**config.mk**
```make
export PLATFORM = ihp-sg13g2
export DESIGN_NAME = nn_layer_mac
export DESIGN_NICKNAME = d
export VERILOG_FILES = /design/src/rtl/nn_layer_mac_pkg.sv /design/src/rtl/nn_layer_mac_mac_unit.sv /design/src/rtl/nn_layer_mac.sv
export SDC_FILE = /design/constraint.sdc
export NUM_CORES = 1
export LEC_CHECK = 0
export BUFFER_PORTS_ARGS = -buffer_cell sg13g2_buf_2
export CAP_MARGIN = 15
export CORE_ASPECT_RATIO = 1.1
export CORE_UTILIZATION = 55
export CTS_CLUSTER_SIZE = 7
export DETAILED_ROUTE_END_ITERATION = 16
export GPL_TIMING_DRIVEN = 0
export PLACE_DENSITY = 0.73
export SYNTH_ARGS = -nofsm -noshare
export SYNTH_HDL_FRONTEND = slang
export SYNTH_SLANG_ARGS = --single-unit
```
**constraint.sdc**
```tcl
create_clock -name clk -period 4.69 [get_ports clk]
set_input_delay 1.407 -clock clk [delete_from_list [all_inputs] [get_ports clk]]
set_output_delay 1.407 -clock clk [all_outputs]
set_load 0.01 [all_outputs]
```
**src/rtl/nn_layer_mac_pkg.sv**
```systemverilog
// Shared definitions for the nn_layer_mac block: FSM state encoding,
// activation selector constants and the output saturation helper.
package nn_layer_mac_pkg;

  typedef enum logic [2:0] {
    S_IDLE = 3'd0,
    S_MAC  = 3'd1,
    S_BIAS = 3'd2,
    S_ACT  = 3'd3,
    S_DONE = 3'd4
  } state_e;

  localparam int unsigned ACT_IDENTITY = 0;
  localparam int unsigned ACT_RELU     = 1;

  // Width of the intermediate used by saturate(); callers sign-extend into it.
  localparam int unsigned SAT_W = 64;

  // Clamp a signed value into the range of a dw-bit signed number.
  function automatic logic signed [SAT_W-1:0] saturate(input logic signed [SAT_W-1:0] v,
                                                       input int unsigned dw);
    logic signed [SAT_W-1:0] hi;
    logic signed [SAT_W-1:0] lo;
    hi = (64'sd1 <<< (dw - 1)) - 64'sd1;
    lo = -(64'sd1 <<< (dw - 1));
    if (v > hi) return hi;
    if (v < lo) return lo;
    return v;
  endfunction

endpackage

```
**src/rtl/nn_layer_mac_mac_unit.sv**
```systemverilog
// nn_mac_unit: registered multiply / arithmetic-shift / accumulate datapath.
// Ports: clk, rst (sync, active-high), clr_i (zero acc, highest priority),
//        mac_en_i (acc += (w*x)>>>FRAC), bias_en_i (acc += sign-extended b),
//        w_i/x_i/b_i signed operands, acc_o registered signed accumulator.
module nn_mac_unit
  import nn_layer_mac_pkg::*;
#(
  parameter int unsigned DW   = 8,
  parameter int unsigned FRAC = 4,
  parameter int unsigned AW   = 18
) (
  input  logic                 clk,
  input  logic                 rst,
  input  logic                 clr_i,
  input  logic                 mac_en_i,
  input  logic                 bias_en_i,
  input  logic signed [DW-1:0] w_i,
  input  logic signed [DW-1:0] x_i,
  input  logic signed [DW-1:0] b_i,
  output logic signed [AW-1:0] acc_o
);

  localparam int unsigned PW = 2 * DW;

  logic signed [PW-1:0] prod_c;
  logic signed [PW-1:0] term_c;
  logic signed [AW-1:0] acc_q;
  logic signed [AW-1:0] acc_d;

  // Full-width signed product, rescaled by an arithmetic (flooring) shift.
  always_comb begin
    prod_c = PW'(w_i) * PW'(x_i);
    term_c = prod_c >>> FRAC;
    acc_d  = acc_q;
    if (clr_i) begin
      acc_d = '0;
    end else if (mac_en_i) begin
      acc_d = acc_q + AW'(term_c);
    end else if (bias_en_i) begin
      acc_d = acc_q + AW'(b_i);
    end
  end

  always_ff @(posedge clk) begin
    if (rst) begin
      acc_q <= '0;
    end else begin
      acc_q <= acc_d;
    end
  end

  assign acc_o = acc_q;

endmodule

```
**src/rtl/nn_layer_mac.sv**
```systemverilog
// nn_layer_mac: sequential fully-connected layer, one MAC per cycle.
// Ports: clk, rst (sync, active-high), req (start, sampled in IDLE),
//        x_in (packed signed inputs), cfg_we/cfg_addr/cfg_data (weight and
//        bias writes, honoured only while idle), busy (not IDLE),
//        ack_layer (one-cycle done pulse), y_out (packed signed results).
module nn_layer_mac
  import nn_layer_mac_pkg::*;
#(
  parameter int unsigned N_IN  = 2,
  parameter int unsigned N_OUT = 1,
  parameter int unsigned DW    = 8,
  parameter int unsigned FRAC  = 4,
  parameter int unsigned ACT   = 0
) (
  input  logic                                   clk,
  input  logic                                   rst,
  input  logic                                   req,
  input  logic [N_IN*DW-1:0]                     x_in,
  input  logic                                   cfg_we,
  input  logic [$clog2(N_IN*N_OUT+N_OUT)-1:0]    cfg_addr,
  input  logic [DW-1:0]                          cfg_data,
  output logic                                   busy,
  output logic                                   ack_layer,
  output logic [N_OUT*DW-1:0]                    y_out
);

  localparam int unsigned NW = N_IN * N_OUT;
  localparam int unsigned AW = 2 * DW + $clog2(N_IN + 1);
  localparam int unsigned IW = (N_IN > 1) ? $clog2(N_IN) : 1;
  localparam int unsigned JW = (N_OUT > 1) ? $clog2(N_OUT) : 1;

  state_e               state_q, state_d;
  logic [IW-1:0]        i_q, i_d;
  logic [JW-1:0]        j_q, j_d;
  logic [N_IN*DW-1:0]   x_q, x_d;
  logic [N_OUT*DW-1:0]  y_q, y_d;
  logic                 ack_q, ack_d;
  logic                 busy_q, busy_d;

  logic signed [DW-1:0] w_q [NW];
  logic signed [DW-1:0] b_q [N_OUT];

  logic signed [DW-1:0] w_sel_c, x_sel_c, b_sel_c;
  logic signed [DW-1:0] sat_c, act_c;
  logic signed [AW-1:0] acc_c;
  logic                 mac_clr_c, mac_en_c, bias_en_c;
  logic                 cfg_ok_c;

  // Operand selection for the current (neuron j, input i) step.
  always_comb begin
    w_sel_c = '0;
    x_sel_c = '0;
    b_sel_c = '0;
    for (int k = 0; k < int'(NW); k++) begin
      if (k == int'(j_q) * int'(N_IN) + int'(i_q)) w_sel_c = w_q[k];
    end
    for (int k = 0; k < int'(N_IN); k++) begin
      if (k == int'(i_q)) x_sel_c = x_q[k*DW +: DW];
    end
    for (int k = 0; k < int'(N_OUT); k++) begin
      if (k == int'(j_q)) b_sel_c = b_q[k];
    end
  end

  // Saturate the accumulator, then optionally clip negatives to zero.
  always_comb begin
    sat_c = DW'(saturate(SAT_W'(acc_c), DW));
    act_c = sat_c;
    if (ACT == ACT_RELU && sat_c[DW-1]) act_c = '0;
  end

  // Next-state and datapath control.
  always_comb begin
    state_d   = state_q;
    i_d       = i_q;
    j_d       = j_q;
    x_d       = x_q;
    y_d       = y_q;
    mac_clr_c = 1'b0;
    mac_en_c  = 1'b0;
    bias_en_c = 1'b0;
    case (state_q)
      S_IDLE: begin
        if (req) begin
          x_d       = x_in;
          i_d       = '0;
          j_d       = '0;
          mac_clr_c = 1'b1;
          state_d   = S_MAC;
        end
      end
      S_MAC: begin
        mac_en_c = 1'b1;
        if (32'(i_q) < N_IN - 1) begin
          i_d = i_q + IW'(1);
        end else begin
          state_d = S_BIAS;
        end
      end
      S_BIAS: begin
        bias_en_c = 1'b1;
        state_d   = S_ACT;
      end
      S_ACT: begin
        for (int k = 0; k < int'(N_OUT); k++) begin
          if (k == int'(j_q)) y_d[k*DW +: DW] = act_c;
        end
        if (32'(j_q) == N_OUT - 1) begin
          state_d = S_DONE;
        end else begin
          j_d       = j_q + JW'(1);
          i_d       = '0;
          mac_clr_c = 1'b1;
          state_d   = S_MAC;
        end
      end
      S_DONE: begin
        state_d = S_IDLE;
      end
      default: begin
        state_d = S_IDLE;
      end
    endcase
    // ack is the registered image of DONE, so it lands in the following IDLE cycle.
    ack_d  = (state_q == S_DONE);
    busy_d = (state_d != S_IDLE);
  end

  always_ff @(posedge clk) begin
    if (rst) begin
      state_q <= S_IDLE;
      i_q     <= '0;
      j_q     <= '0;
      x_q     <= '0;
      y_q     <= '0;
      ack_q   <= 1'b0;
      busy_q  <= 1'b0;
    end else begin
      state_q <= state_d;
      i_q     <= i_d;
      j_q     <= j_d;
      x_q     <= x_d;
      y_q     <= y_d;
      ack_q   <= ack_d;
      busy_q  <= busy_d;
    end
  end

  // Parameter store; out-of-range addresses match no entry and are ignored.
  assign cfg_ok_c = cfg_we && (state_q == S_IDLE);

  always_ff @(posedge clk) begin
    if (rst) begin
      for (int k = 0; k < int'(NW); k++) w_q[k] <= '0;
      for (int k = 0; k < int'(N_OUT); k++) b_q[k] <= '0;
    end else if (cfg_ok_c) begin
      for (int k = 0; k < int'(NW); k++) begin
        if (32'(cfg_addr) == 32'(k)) w_q[k] <= cfg_data;
      end
      for (int k = 0; k < int'(N_OUT); k++) begin
        if (32'(cfg_addr) == NW + 32'(k)) b_q[k] <= cfg_data;
      end
    end
  end

  nn_mac_unit #(
    .DW   (DW),
    .FRAC (FRAC),
    .AW   (AW)
  ) u_mac (
    .clk       (clk),
    .rst       (rst),
    .clr_i     (mac_clr_c),
    .mac_en_i  (mac_en_c),
    .bias_en_i (bias_en_c),
    .w_i       (w_sel_c),
    .x_i       (x_sel_c),
    .b_i       (b_sel_c),
    .acc_o     (acc_c)
  );

  assign busy      = busy_q;
  assign ack_layer = ack_q;
  assign y_out     = y_q;

endmodule

```
**ihp-sg13g2_excerpts/config.mk**
```make
# Excerpt of ihp-sg13g2/config.mk
# The design's config.mk overrides what is set with ?=.
export DONT_USE_CELLS += \
sg13g2_lgcp_1 \
sg13g2_sighold \
sg13g2_slgcp_1 \
sg13g2_dfrbp_2
export CORE_MARGIN ?= 17.5
export PLACE_DENSITY ?= 0.65
export MIN_ROUTING_LAYER    ?= Metal2
export MAX_ROUTING_LAYER    ?= Metal5
```
**ihp-sg13g2_excerpts/tech.lef**
```lef
# Excerpt of ihp-sg13g2/lef/sg13g2_tech.lef
LAYER Metal1
  TYPE ROUTING ;
  DIRECTION HORIZONTAL ;
  PITCH 0.42 ;
  WIDTH 0.16 ;
END Metal1
LAYER Metal2
  TYPE ROUTING ;
  DIRECTION VERTICAL ;
  PITCH 0.48 ;
  WIDTH 0.20 ;
END Metal2
LAYER Metal3
  TYPE ROUTING ;
  DIRECTION HORIZONTAL ;
  PITCH 0.42 ;
  WIDTH 0.20 ;
END Metal3
LAYER Metal4
  TYPE ROUTING ;
  DIRECTION VERTICAL ;
  PITCH 0.48 ;
  WIDTH 0.20 ;
END Metal4
LAYER Metal5
  TYPE ROUTING ;
  DIRECTION HORIZONTAL ;
  PITCH 0.42 ;
  WIDTH 0.20 ;
END Metal5
# Excerpt of ihp-sg13g2/lef/sg13g2_stdcell.lef
SITE CoreSite
  CLASS CORE ;
  SIZE 0.48 BY 3.78 ;
END CoreSite
```
**ihp-sg13g2_excerpts/setRC.tcl**
```tcl
# Excerpt of ihp-sg13g2/setRC.tcl
# Resistance in kohm and capacitance in pF, per um of wire. Final timing uses extracted values instead.
set_layer_rc -layer Metal2 -resistance 2.53519E-03 -capacitance 1.69121E-04
set_layer_rc -layer Metal3 -resistance 1.54329E-03 -capacitance 1.82832E-04
set_layer_rc -layer Metal4 -resistance 6.31424E-04 -capacitance 1.66454E-04
set_layer_rc -layer Metal5 -resistance 6.84051E-04 -capacitance 8.57431E-05
set_wire_rc -signal -resistance 2.07259E-03 -capacitance 1.73072E-04
set_wire_rc -clock -resistance 2.48603E-03 -capacitance 1.44812E-04
```
**ihp-sg13g2_excerpts/cells.lib**
```liberty
/* An excerpt, not the whole library; the values are those that the flow read. It holds, for a
   selection of cell families, the type with the most total area after synthesis of the first run.
   Some cells of the worst setup path after layout of the first run are included. Delay tables are
   given for some arcs of that path, cut to the rows and columns near its slews and loads. Of an
   arc's conditions, only those that set its delay on the path are kept. Further tables are
   examples, with their first few index points only. Everything else is left out. */
/* ihp-sg13g2/lib/sg13g2_stdcell_typ_1p20V_25C.lib */
library (sg13g2_stdcell_typ_1p20V_25C) {
  delay_model : table_lookup;
  capacitive_load_unit (1,pf);
  leakage_power_unit : "1pW";
  time_unit : "1ns";
  voltage_unit : "1V";
  nom_temperature : 25;
  nom_voltage : 1.2;
  operating_conditions (sg13g2_stdcell_typ_1p20V_25C) {
    process : 1;
    temperature : 25;
    voltage : 1.2;
  }
  power_lut_template (POWER_7x7ds1) {
    variable_1 : input_transition_time;
    variable_2 : total_output_net_capacitance;
  }
  lu_table_template (TIMING_DELAY_7x7ds1) {
    variable_1 : input_net_transition;
    variable_2 : total_output_net_capacitance;
  }
  power_lut_template (passive_POWER_7x1ds1) {
    variable_1 : input_transition_time;
  }
  cell (sg13g2_a21oi_2) {
    area : 14.5152;
    pin (Y) {
      direction : "output";
      function : "!((A1*A2)+B1)";
      timing () {
        related_pin : "A2";
        timing_sense : negative_unate;
        timing_type : combinational;
        cell_rise (TIMING_DELAY_7x7ds1) {
          index_1 ("0.0186, 0.0966, 0.174");
          index_2 ("0.001, 0.0468, 0.078");
          values ( \
            "0.0509954, 0.185723, 0.276053", \
            "0.0785486, 0.218856, 0.309313", \
            "0.0945351, 0.246691, 0.338073" \
          );
        }
      }
    }
    pin (A1) {
      direction : "input";
      capacitance : 0.00581304;
    }
    pin (A2) {
      direction : "input";
      capacitance : 0.00608028;
    }
    pin (B1) {
      direction : "input";
      capacitance : 0.00564011;
    }
  }
  cell (sg13g2_buf_4) {
    area : 14.5152;
    pin (X) {
      direction : "output";
      function : "A";
      timing () {
        related_pin : "A";
        timing_sense : positive_unate;
        timing_type : combinational;
        cell_fall (TIMING_DELAY_7x7ds1) {
          index_1 ("0.0186, 0.0966");
          index_2 ("0.001, 0.0936, 0.156");
          values ( \
            "0.0624446, 0.126646, 0.162059", \
            "0.0998451, 0.165055, 0.200625" \
          );
        }
      }
    }
    pin (A) {
      direction : "input";
      capacitance : 0.00370215;
    }
  }
  cell (sg13g2_dfrbpq_1) {
    area : 48.9888;
    cell_leakage_power : 510.516;
    pin (Q) {
      direction : "output";
      function : "IQ";
      timing () {
        related_pin : "CLK";
        timing_sense : non_unate;
        timing_type : rising_edge;
        cell_rise (TIMING_DELAY_7x7ds1) {
          index_1 ("0.0186, 0.0966");
          index_2 ("0.001, 0.0234");
          values ( \
            "0.156312, 0.221556", \
            "0.193883, 0.259702" \
          );
        }
      }
    }
    pin (CLK) {
      direction : "input";
      capacitance : 0.00276968;
      internal_power () {
        rise_power (passive_POWER_7x1ds1) {
          index_1 ("0.0186, 0.0966");
          values ( \
            "0.0110468, 0.0106605" \
          );
        }
      }
    }
    pin (D) {
      direction : "input";
      capacitance : 0.00141962;
    }
    pin (RESET_B) {
      direction : "input";
      capacitance : 0.00508666;
    }
    ff (IQ,IQN) {
      clear : "RESET_B'";
      clocked_on : "CLK";
      next_state : "D";
    }
  }
  cell (sg13g2_mux2_1) {
    area : 18.144;
    pin (X) {
      direction : "output";
      function : "(!S*A0)+(S*A1)";
      timing () {
        related_pin : "S";
        timing_sense : positive_unate;
        timing_type : combinational;
        when : "(!A0 * A1)";
        cell_fall (TIMING_DELAY_7x7ds1) {
          index_1 ("0.0186, 0.0966");
          index_2 ("0.001, 0.0234");
          values ( \
            "0.108231, 0.174103", \
            "0.13872, 0.20482" \
          );
        }
      }
    }
    pin (A0) {
      direction : "input";
      capacitance : 0.00278055;
    }
    pin (A1) {
      direction : "input";
      capacitance : 0.00288461;
    }
    pin (S) {
      direction : "input";
      capacitance : 0.00505031;
    }
  }
  cell (sg13g2_nand2_1) {
    area : 7.2576;
    cell_leakage_power : 81.2456;
    pin (Y) {
      direction : "output";
      function : "!(A*B)";
      timing () {
        related_pin : "A";
        timing_sense : negative_unate;
        timing_type : combinational;
        cell_fall (TIMING_DELAY_7x7ds1) {
          index_1 ("0.0966, 0.174, 0.3294, 0.6408");
          index_2 ("0.001, 0.0234");
          values ( \
            "0.0529312, 0.165599", \
            "0.0657727, 0.201198", \
            "0.083334, 0.257155", \
            "0.108238, 0.339725" \
          );
        }
      }
    }
    pin (A) {
      direction : "input";
      capacitance : 0.00288593;
    }
    pin (B) {
      direction : "input";
      capacitance : 0.00297812;
    }
  }
  cell (sg13g2_xnor2_1) {
    area : 14.5152;
    cell_leakage_power : 194.767;
    pin (Y) {
      direction : "output";
      function : "!(A^B)";
      internal_power () {
        related_pin : "B";
        rise_power (POWER_7x7ds1) {
          index_1 ("0.0186, 0.0966, 0.174");
          index_2 ("0.001, 0.0234");
          values ( \
            "0.00795466, 0.0079216", \
            "0.00761747, 0.00777512", \
            "0.00762305, 0.00778906" \
          );
        }
      }
    }
    pin (A) {
      direction : "input";
      capacitance : 0.00562179;
    }
    pin (B) {
      direction : "input";
      capacitance : 0.00508831;
    }
  }
}
```
Use of the excerpt's cells after synthesis of the first run
{ "synth_cells_by_type": {"columns": ["cell_type", "count", "total_area_um2"], "rows": [
  ["dfrbpq_1", 72, 3527.2],
  ["xnor2_1", 80, 1161.2],
  ["nand2_1", 152, 1103.2],
  ["mux2_1", 51, 925.3],
  ["buf_4", 6, 87.1],
  ["a21oi_2", 5, 72.6],
  ["types not in the excerpt (31)", 786, 7724.6],
  ["all cells", 1152, 14601.2]
]} }

Slew, load and delay along the final worst setup path of the first run
With extracted wires. A load is pins plus wire; the timer also models wire resistance, so a delay can differ from the table's value at that load.
{ "layout_path_start": {"kind": "flip-flop to flip-flop", "launch_clock_arrival_ns": 0.3043} }
{ "layout_path_arcs": {"columns": ["cell_type", "arc", "edge_in_out", "wire_delay_in_ns", "input_slew_ns", "fanout", "load_pF", "cell_delay_ns"], "rows": [
  ["dfrbpq_1", "CLK -> Q", "rise -> rise", 0.0000, 0.0275, 1, 0.0097, 0.1860],
  ["buf_8", "A -> X", "rise -> rise", 0.0001, 0.0490, 7, 0.0635, 0.0941],
  ["buf_8", "A -> X", "rise -> rise", 0.0024, 0.0446, 3, 0.0148, 0.0738],
  ["buf_2", "A -> X", "rise -> rise", 0.0002, 0.0220, 8, 0.0478, 0.1288],
  ["buf_4", "A -> X", "rise -> rise", 0.0010, 0.1040, 3, 0.0132, 0.1255],
  ["buf_2", "A -> X", "rise -> rise", 0.0001, 0.0337, 8, 0.0440, 0.1290],
  ["buf_2", "A -> X", "rise -> rise", 0.0006, 0.0981, 3, 0.0335, 0.1444],
  ["buf_2", "A -> X", "rise -> rise", 0.0002, 0.0785, 8, 0.0461, 0.1538],
  ["and2_1", "B -> X", "rise -> rise", 0.0012, 0.1023, 1, 0.0040, 0.1127],
  ["a22oi_1", "A2 -> Y", "rise -> fall", 0.0000, 0.0356, 2, 0.0162, 0.1205],
  ["buf_1", "A -> X", "fall -> fall", 0.0003, 0.1324, 3, 0.0148, 0.1300],
  ["buf_2", "A -> X", "fall -> fall", 0.0001, 0.0564, 8, 0.0389, 0.1297],
  ["(+9 left out)", null, null, null, null, null, null, null],
  ["o21ai_1", "A2 -> Y", "rise -> fall", 0.0001, 0.2104, 2, 0.0092, 0.1266],
  ["xnor2_1", "B -> Y", "fall -> fall", 0.0000, 0.0840, 1, 0.0054, 0.1172],
  ["o21ai_1", "A1 -> Y", "fall -> rise", 0.0000, 0.0570, 3, 0.0142, 0.1739],
  ["nand2_1", "A -> Y", "rise -> fall", 0.0002, 0.1746, 1, 0.0042, 0.0854],
  ["o21ai_1", "A2 -> Y", "fall -> rise", 0.0000, 0.0619, 2, 0.0088, 0.1310],
  ["nand3_1", "C -> Y", "rise -> fall", 0.0001, 0.1220, 2, 0.0107, 0.1506],
  ["a21oi_1", "A1 -> Y", "fall -> rise", 0.0001, 0.1146, 1, 0.0045, 0.0980],
  ["a21oi_1", "B1 -> Y", "rise -> fall", 0.0000, 0.0698, 1, 0.0040, 0.0458],
  ["buf_4", "A -> X", "fall -> fall", 0.0000, 0.0871, 7, 0.0549, 0.1324],
  ["mux2_1", "S -> X", "fall -> fall", 0.0013, 0.0569, 2, 0.0105, 0.1511],
  ["or3_1", "C -> X", "fall -> fall", 0.0002, 0.0557, 1, 0.0077, 0.1487],
  ["a21oi_2", "A2 -> Y", "fall -> rise", 0.0001, 0.0475, 1, 0.0034, 0.0683]
]} }
{ "layout_path_end": {"arrival_ns": 4.5454, "t_required_ns": 4.8629, "slack_ns": 0.3175} }

==> reports/qor.txt, run 1 <==
=================================================================================
Die outline width                                                          190 um
Via density per instance                                                     6.22
Startpoint type of the worst setup path                                 flip-flop
Antenna Violating Nets Remaining                                                0
Vias in the first global route                                               8167
Yosys warning count                                                             1
HP Start                                                                 y_out[2]
Routed wire length per instance                                           23.4 um
Crit path time final                                                      4.37 ns
Total core area                                                        0.0258 mm2
Die Area                                                               0.0392 mm2
Clock transition at the registers of the reported paths                   0.03 ns
Worst setup EP type                                                     flip-flop
Quantity of hold-fixing buffers added after cts                                 0
Peak fanout along the critical path                                             8
GR Overflow Total                                                               0
TritonCTS Sinks                                                                72
Cell type contributing the most total cell area after synthesis      sg13g2_dfrbpq_1
Final Max Tran Viols                                                            0
Outcome                                                              finished with violations
Number of antenna violations at the first check in global routing               0
I/O pins                                                                       40
Endpoint of the most critical register-to-register path              u_mac.acc_o[12]
Maximum resistive drop on vdd                                             5.79 mV
Input/output buffers                                                           38
R2R setup slack                                                           0.32 ns
Area taken by multi-input logic gates                                  0.0101 mm2
Count of vias placed by the detailed router                                  8469
Routability congestion estimate                                             0.509
Final period util                                                           93.2%
Wire length on Metal2                                                     16.3 mm
Number of failing hold endpoints at the final stage                             0
Top flip-flop cell by instance count after synthesis                 sg13g2_dfrbpq_1
Mean cell area of the mapped netlist                                     12.7 um2
Detailed Route Iter0 Violations                                               498
Source of the worst register-to-register timing path                          i_q
Internal power                                                          0.00152 W
Standby leakage power                                                      631 nW
Total Metal4 wirelength after detailed routing                            1.80 mm
Placed instance area                                                   0.0158 mm2
Endpoint, Worst Hold                                                     y_out[2]
R2R cell count                                                                 32
Synth Instances                                                              1152
Initial Util                                                                56.6%
Number of max-cap violations                                                    0
Class of the worst hold path                                           reg -> reg
Required time of the worst setup path                                     4.86 ns
Count of antenna diodes in the layout                                           0
Final Instance Area                                                    0.0169 mm2
Clock latency reported for the late side of the worst-skew pair           0.31 ns
CP peak stage delay                                                       0.21 ns
Cell at the slowest stage of the critical path                       sg13g2_a221oi_1
H-tree Lvls                                                                     4
Sequential standard cell area                                         0.00353 mm2
Cell depth of the worst min-delay path                                          2
Portion of synthesized cell area occupied by the leading cell type          24.2%
Power share of the sequential group                                         44.8%
Layout-stage area growth over the synthesis result                          15.8%
First-pass GRT wire length                                                50.2 mm
Detailed Route WL                                                         31.9 mm
Routed length on Metal3                                                   13.6 mm
Number of placement rows                                                       44
Root Buffer                                                          sg13g2_buf_8
Iteration count of the initial detailed-routing pass                            5
CP delay by family, top                                              buffers and inverters
Sequential share of the synthesized area                                    24.2%
DRC viols                                                                       0
Synth cell types                                                               37
Worst Setup Path Type                                                  reg -> reg
Sw frac                                                                     21.9%
Top routing layer in use                                                   Metal5
Fillers                                                                      1432
Number of buffers inserted during clock tree synthesis                         17
Ratio of total power to cell area                                      115 mW/mm2
Flops & latches, synth                                                         72
Max transition margin                                                       80.8%
Total GRT Usage                                                             10.9%
Violations in the final reports                                      max-fanout violations
Pin count of the biggest net entering global routing                           17
Worst slew pin tran                                                      0.481 ns
Worst hold slack                                                         0.292 ns
Clock share of power                                                        37.5%
Number of max-fanout violations in the final report                             1
Combinational share of power                                                17.7%
Setup-violating endpoint count in the final report                              0
Die Y-Extent                                                               206 um
Leading post-synthesis cells by cell area                            sg13g2_dfrbpq_1, sg13g2_xnor2_1, sg13g2_nand2_1
Layout net count                                                             1386
CTS max path bufs                                                               2
TritonCTS clock tree                                                        built
DPL Wire Length                                                           25.4 mm
Critical path arrival                                                     4.55 ns
Most frequently used cell type in the post-synthesis netlist         sg13g2_nand2_1
Share of cells above drive strength 1                                       9.99%
CP Buf/Inv Count                                                               10
Reported net switching power                                           0.000428 W
Netlist area before placement                                          0.0146 mm2
Clock tree skew after final layout                                      0.0107 ns
Top cells by count, synth                                            sg13g2_nand2_1, sg13g2_nor2_1, sg13g2_o21ai_1, sg13g2_a21oi_1, sg13g2_xnor2_1
Fmax                                                                    0.229 GHz
Number of well taps                                                             0
=================================================================================
-- tightest hold or removal path, delay by kind of cell, from the launching register on --
kind,cells,cell delay (ns)
AOI/OAI and AO/OA,1,0.05
DFF,1,0.17
and+or+nand+nor,1,0.04
-- kinds of logic after synthesis --
logic type,synth area share [%]
other,0.0497
AOI/OAI and AO/OA,18.5
muxes,6.47
and+or+nand+nor,32.6
xor gates and xnor gates,11.4
DFF,24.2
buffers and inverters,6.80
-- placed cells by master, fill, tap and decap left out, types with 14 or more instances in the layout --
cell type	netlist	final
sg13g2_buf_1	57	115
sg13g2_and2_1	45	45
sg13g2_nand2b_1	28	28
sg13g2_a21oi_1	85	78
sg13g2_nand3_1	38	38
sg13g2_xor2_1	35	35
sg13g2_nor2_1	104	103
sg13g2_buf_16	1	17
sg13g2_a221oi_1	26	26
sg13g2_nor2b_1	37	37
sg13g2_mux2_1	51	50
sg13g2_dfrbpq_1	72	72
sg13g2_buf_2	21	75
sg13g2_o21ai_1	89	89
sg13g2_or2_1	14	14
sg13g2_a21o_1	25	24
sg13g2_and3_1	24	24
sg13g2_xnor2_1	80	80
sg13g2_nand2_1	152	150
sg13g2_nand4_1	14	14
sg13g2_nor3_1	17	17
sg13g2_nand3b_1	23	23
sg13g2_inv_1	21	28
sg13g2_a22oi_1	30	30
sg13g2_tiehi	1	72
-- what timing repair did --
| item | 4_1_cts | 5_1_grt |
|---|---|---|
| cloned | 0 | 0 |
| setup endpoints to repair | 7 | 9 |
| pin swaps | 2 | 26 |
| setup buffers | 0 | 31 |
| gates resized for setup | 4 | 22 |
-- power groups by stage --
| stage | logic, W | registers (W) | clock network [W] |
|---|---|---|---|
| after floorplan | 0.000240 | 0.000875 | 0 |
| after global placement | 0.000306 | 0.000881 | 0 |
| after detailed placement | 0.000325 | 0.000881 | 0 |
| after CTS | 0.000327 | 0.000874 | 0.000742 |
| after global routing | 0.000379 | 0.000875 | 0.000769 |
| final | 0.000346 | 0.000874 | 0.000731 |
-- worst max-delay path by stage --
stage | startpoint | end | cells past startpoint
after floorplan | i_q | u_mac.acc_o[12] | 28
after global placement | x_q[2] | u_mac.acc_o[12] | 26
after detailed placement | i_q | u_mac.acc_o[12] | 31
after CTS | i_q | u_mac.acc_o[12] | 32
after global routing | i_q | u_mac.acc_o[12] | 33
final | i_q | u_mac.acc_o[12] | 32
-- area by class of cell --
class	count	area share [%]
plain buffers	91	5.21
clock buffers	17	4.43
clock inverters	8	0.258
inverters	21	0.687
multi-input cells	967	59.9
flip-flops and latches	72	20.9
tie cells	72	3.09
repair buffers	114	5.55
-- flip-flops by register name, indices dropped and copies added, names as in the netlist --
name         count
i_q              1
b_q              8
y_out            8
u_mac.acc_o     18
w_q             16
busy             1
x_q             16
state_q          3
ack_layer        1
-- routing by layer --
layer | vias up | global-route usage [%]
Metal2 | 3755 | 27.3
Metal1 | 4375 | -
Metal5 | - | 0.162
Metal4 | 19 | 0.285
Metal3 | 320 | 17.0
-- per-stage QoR --
step	total power [W]	TNS [ns]	worst slack [ns]	util [%]	cells
2_1_floorplan	0.00112	0	1.00	-	1223
4_1_cts	0.00194	0	0.0325	64.3	1331
5_1_grt	0.00202	-0.0566	-0.0419	65.6	1362
6_report	0.00195	0	0.317	65.6	1362
3_3_place_gp	0.00119	0	0.444	60.0	1261
3_5_place_dp	0.00121	-0.332	-0.108	61.2	1306
Power figures use the tool's default switching activity.
==> run 2, diff against run 1 <==
Settings changed: ABC_AREA set to 1.
==> reports/qor.txt, run 2 <==
=====================================================================================
Vias in the first global route                                                   6424   -21%
Most frequently used cell type in the post-synthesis netlist             sg13g2_nand2_1
Number of max-fanout violations in the final report                                 1   unchanged
Fillers                                                                          1164   -19%
Layout-stage area growth over the synthesis result                              16.0%
Total GRT Usage                                                                 9.35%   -1.5 points
Synth Instances                                                                  1041   -9.6%
First-pass GRT wire length                                                    37.5 mm   -25%
Initial Util                                                                    57.1%   +0.47 points
Routability congestion estimate                                                 0.499   -1.9%
Combinational share of power                                                    20.2%   +2.5 points
Netlist area before placement                                              0.0122 mm2   -16%
Most frequent standard cell in the layout excluding fill and tap cells   sg13g2_nand2_1
Die outline width                                                              177 um   -6.9%
Quantity of hold-fixing buffers added after cts                                     0   unchanged
Layout net count                                                                 1238   -11%
Top flip-flop cell by instance count after synthesis                     sg13g2_dfrbpq_1
Final period util                                                               91.2%   -2.0 points
Die Y-Extent                                                                   191 um   -7.1%
Portion of synthesized cell area occupied by the leading cell type              28.9%   +4.7 points
Root Buffer                                                              sg13g2_buf_8
Outcome                                                                  finished with violations
Routed length on Metal3                                                       9.40 mm   -31%
Cell at the slowest stage of the critical path                           sg13g2_dfrbpq_1
DPL Wire Length                                                               18.7 mm   -26%
Number of failing hold endpoints at the final stage                                 0   unchanged
Class of the worst hold path                                               reg -> reg
Placed cell count                                                                1174   -10%
Crit path time final                                                          4.28 ns   -0.0954 ns
Mean cell area of the mapped netlist                                         11.7 um2   -7.4%
Number of flip-flops under the largest register name                               18   unchanged
CTS max path bufs                                                                   2   unchanged
Number of placement rows                                                           40   -9.1%
Non-filler instance count after layout                                           1214   -11%
Number of well taps                                                                 0   unchanged
Ratio of total power to cell area                                          144 mW/mm2   +24%
CP peak stage delay                                                           0.21 ns   about the same
Leading post-synthesis cells by cell area                                sg13g2_dfrbpq_1, sg13g2_nand2_1, sg13g2_xnor2_1
Fmax                                                                        0.234 GHz   +2.2%
GR Overflow Total                                                                   0   unchanged
CP delay by family, top                                                  simple AND/OR/NAND/NOR gates
Die Area                                                                   0.0339 mm2   -14%
I/O pins                                                                           40   unchanged
Reported net switching power                                               0.000477 W   +11%
Detailed Route Iter0 Violations                                                   317   -36%
Peak fanout along the critical path                                                 8   unchanged
Max transition margin                                                           82.6%   +1.8 points
Input/output buffers                                                               38   unchanged
Clock tree skew after final layout                                          0.0107 ns   -0.0000670 ns
Top cells by count, synth                                                sg13g2_nand2_1, sg13g2_inv_1, sg13g2_o21ai_1, sg13g2_nand3_1, sg13g2_a21oi_1
Worst slew pin tran                                                          0.437 ns   -0.0446 ns
Number of max-cap violations                                                        0   unchanged
Cell type contributing the most total cell area after synthesis          sg13g2_dfrbpq_1
Most frequent cell on the critical path                                  sg13g2_nand2_2
Antenna Violating Nets Remaining                                                    0   unchanged
Clock transition at the registers of the reported paths                       0.03 ns   about the same
Total Metal4 wirelength after detailed routing                                 890 um   -51%
Final setup TNS                                                                  0 ns   unchanged
Internal power                                                              0.00156 W   +2.4%
Detailed Route WL                                                             22.7 mm   -29%
Wire length on Metal2                                                         12.4 mm   -24%
Violations in the final reports                                          max-fanout violations
Pin count of the biggest net entering global routing                               17   unchanged
Total core area                                                            0.0214 mm2   -17%
DRC viols                                                                           0   unchanged
Final Max Tran Viols                                                                0   unchanged
Clock latency reported for the late side of the worst-skew pair               0.30 ns   about the same
Share of cells above drive strength 1                                           10.1%   +0.15 points
Worst setup EP type                                                         flip-flop
Number of buffers inserted during clock tree synthesis                             17   unchanged
Via density per instance                                                         5.36   -14%
Clock share of power                                                            35.8%   -1.7 points
Maximum resistive drop on vdd                                                 6.00 mV   +3.6%
Sequential share of the synthesized area                                        28.9%   +4.7 points
Power share of the sequential group                                             44.0%   -0.8 points
TritonCTS clock tree                                                            built
Synth cell types                                                                   33   -11%
Leading cell types in the layout, fill and taps excluded                 sg13g2_nand2_1, sg13g2_inv_1, sg13g2_o21ai_1
Critical path arrival                                                         4.46 ns   -0.09 ns
Flops & latches, synth                                                             72   unchanged
Count of vias placed by the detailed router                                      6508   -23%
Startpoint type of the worst setup path                                     flip-flop
CP Buf/Inv Count                                                                    8   -2
Iteration count of the initial detailed-routing pass                                4   -1
Yosys warning count                                                                 1   unchanged
Sw frac                                                                         23.4%   +1.5 points
Number of antenna violations at the first check in global routing                   0   unchanged
H-tree Lvls                                                                         4   unchanged
Setup-violating endpoint count in the final report                                  0   unchanged
TritonCTS Sinks                                                                    72   unchanged
Routed wire length per instance                                               18.7 um   -20%
Standby leakage power                                                          519 nW   -18%
Required time of the worst setup path                                         4.87 ns   about the same
Count of antenna diodes in the layout                                               0   unchanged
Worst Setup Path Type                                                      reg -> reg
=====================================================================================
run 2: cell types whose count changed after synthesis, sizes merged, moves of 24 or more:
cell | previous run | this run
nand2 | 156 | 274
inv | 21 | 123
buf | 91 | 40
nand3 | 38 | 85
mux2 | 52 | 9
and2 | 45 | 11
a22oi | 30 | 2
a221oi | 26 | 1
nor2b | 40 | 15
and3 | 24 | 0
run 2: repair_timing:
item                       in CTS  in global routing
gates resized for setup         0                  5
setup endpoints to repair       0                  6
setup buffers                   0                 15
run 2: per-layer routing:
layer / vias to the layer above / global-route usage, % / share of wire (%)
Metal1: 3623 / - / -
Metal2: 2744 / 23.9 / 55
Metal3: 139 / 14.3 / 41
Metal4: 2 / 0.226 / 3.9
Metal5: - / 0 / 0.0088
run 2: cell type report:
cell class / instances / area, um2 / share of cell area [%]
repair buffers: 77 / 644 / 4.54
tie cells: 72 / 523 / 3.68
inverters: 123 / 691 / 4.87
multi-input cells: 805 / 7550 / 53.2
plain buffers: 40 / 452 / 3.19
flip-flops and latches: 72 / 3530 / 24.9
clock inverters: 8 / 43.5 / 0.307
clock buffers: 17 / 749 / 5.28
run 2: per-stage QoR:
stage / setup slack [ns] / total power (W) / hold slack [ns] / area [um2] / utilization, %
6_report: 0.413 / 0.00204 / 0.289 / 14200 / 66.2
5_1_grt: -0.0589 / 0.00213 / 0.305 / 14200 / 66.2
4_1_cts: 0.0908 / 0.00204 / 0.289 / 14100 / 65.6
3_5_place_dp: 0.122 / 0.00130 / 0.281 / 13300 / 61.9
3_3_place_gp: 0.740 / 0.00128 / 0.277 / 13100 / 61.1
2_1_floorplan: 1.23 / 0.00121 / 0.262 / 12700 / -
run 2: kinds of logic after synthesis:
group	synth area share [%]
simple gates	34.2
compound gates	13.3
buf+inv	9.31
xor+xnor	12.9
flops	28.9
mux	1.34
other cells	0.0594
run 2: power by group through the flow:
stage	sequential [W]	clock, W	combinational, W
detailed placement	0.000902	0	0.000400
finish	0.000895	0.000730	0.000411
floorplan	0.000898	0	0.000313
global route	0.000897	0.000773	0.000462
global placement	0.000901	0	0.000383
CTS	0.000895	0.000744	0.000403
run 2: worst reg2reg max path, delay by kind of cell, from the launching register on:
kind,cells,stage delay (ns)
buf+inv,8,0.84
compound gates,1,0.08
xor+xnor,3,0.47
simple gates,35,2.56
flops,1,0.21
run 2: path summary, 6_finish.rpt:
kind         slack, ns  cells after the start       from               to
max reg2reg       0.41                     47        i_q  u_mac.acc_o[17]
min reg2reg       0.29                      2  b_q[0][2]        b_q[0][2]
max               0.41                     47        i_q  u_mac.acc_o[17]
min               0.29                      2  b_q[0][2]        b_q[0][2]
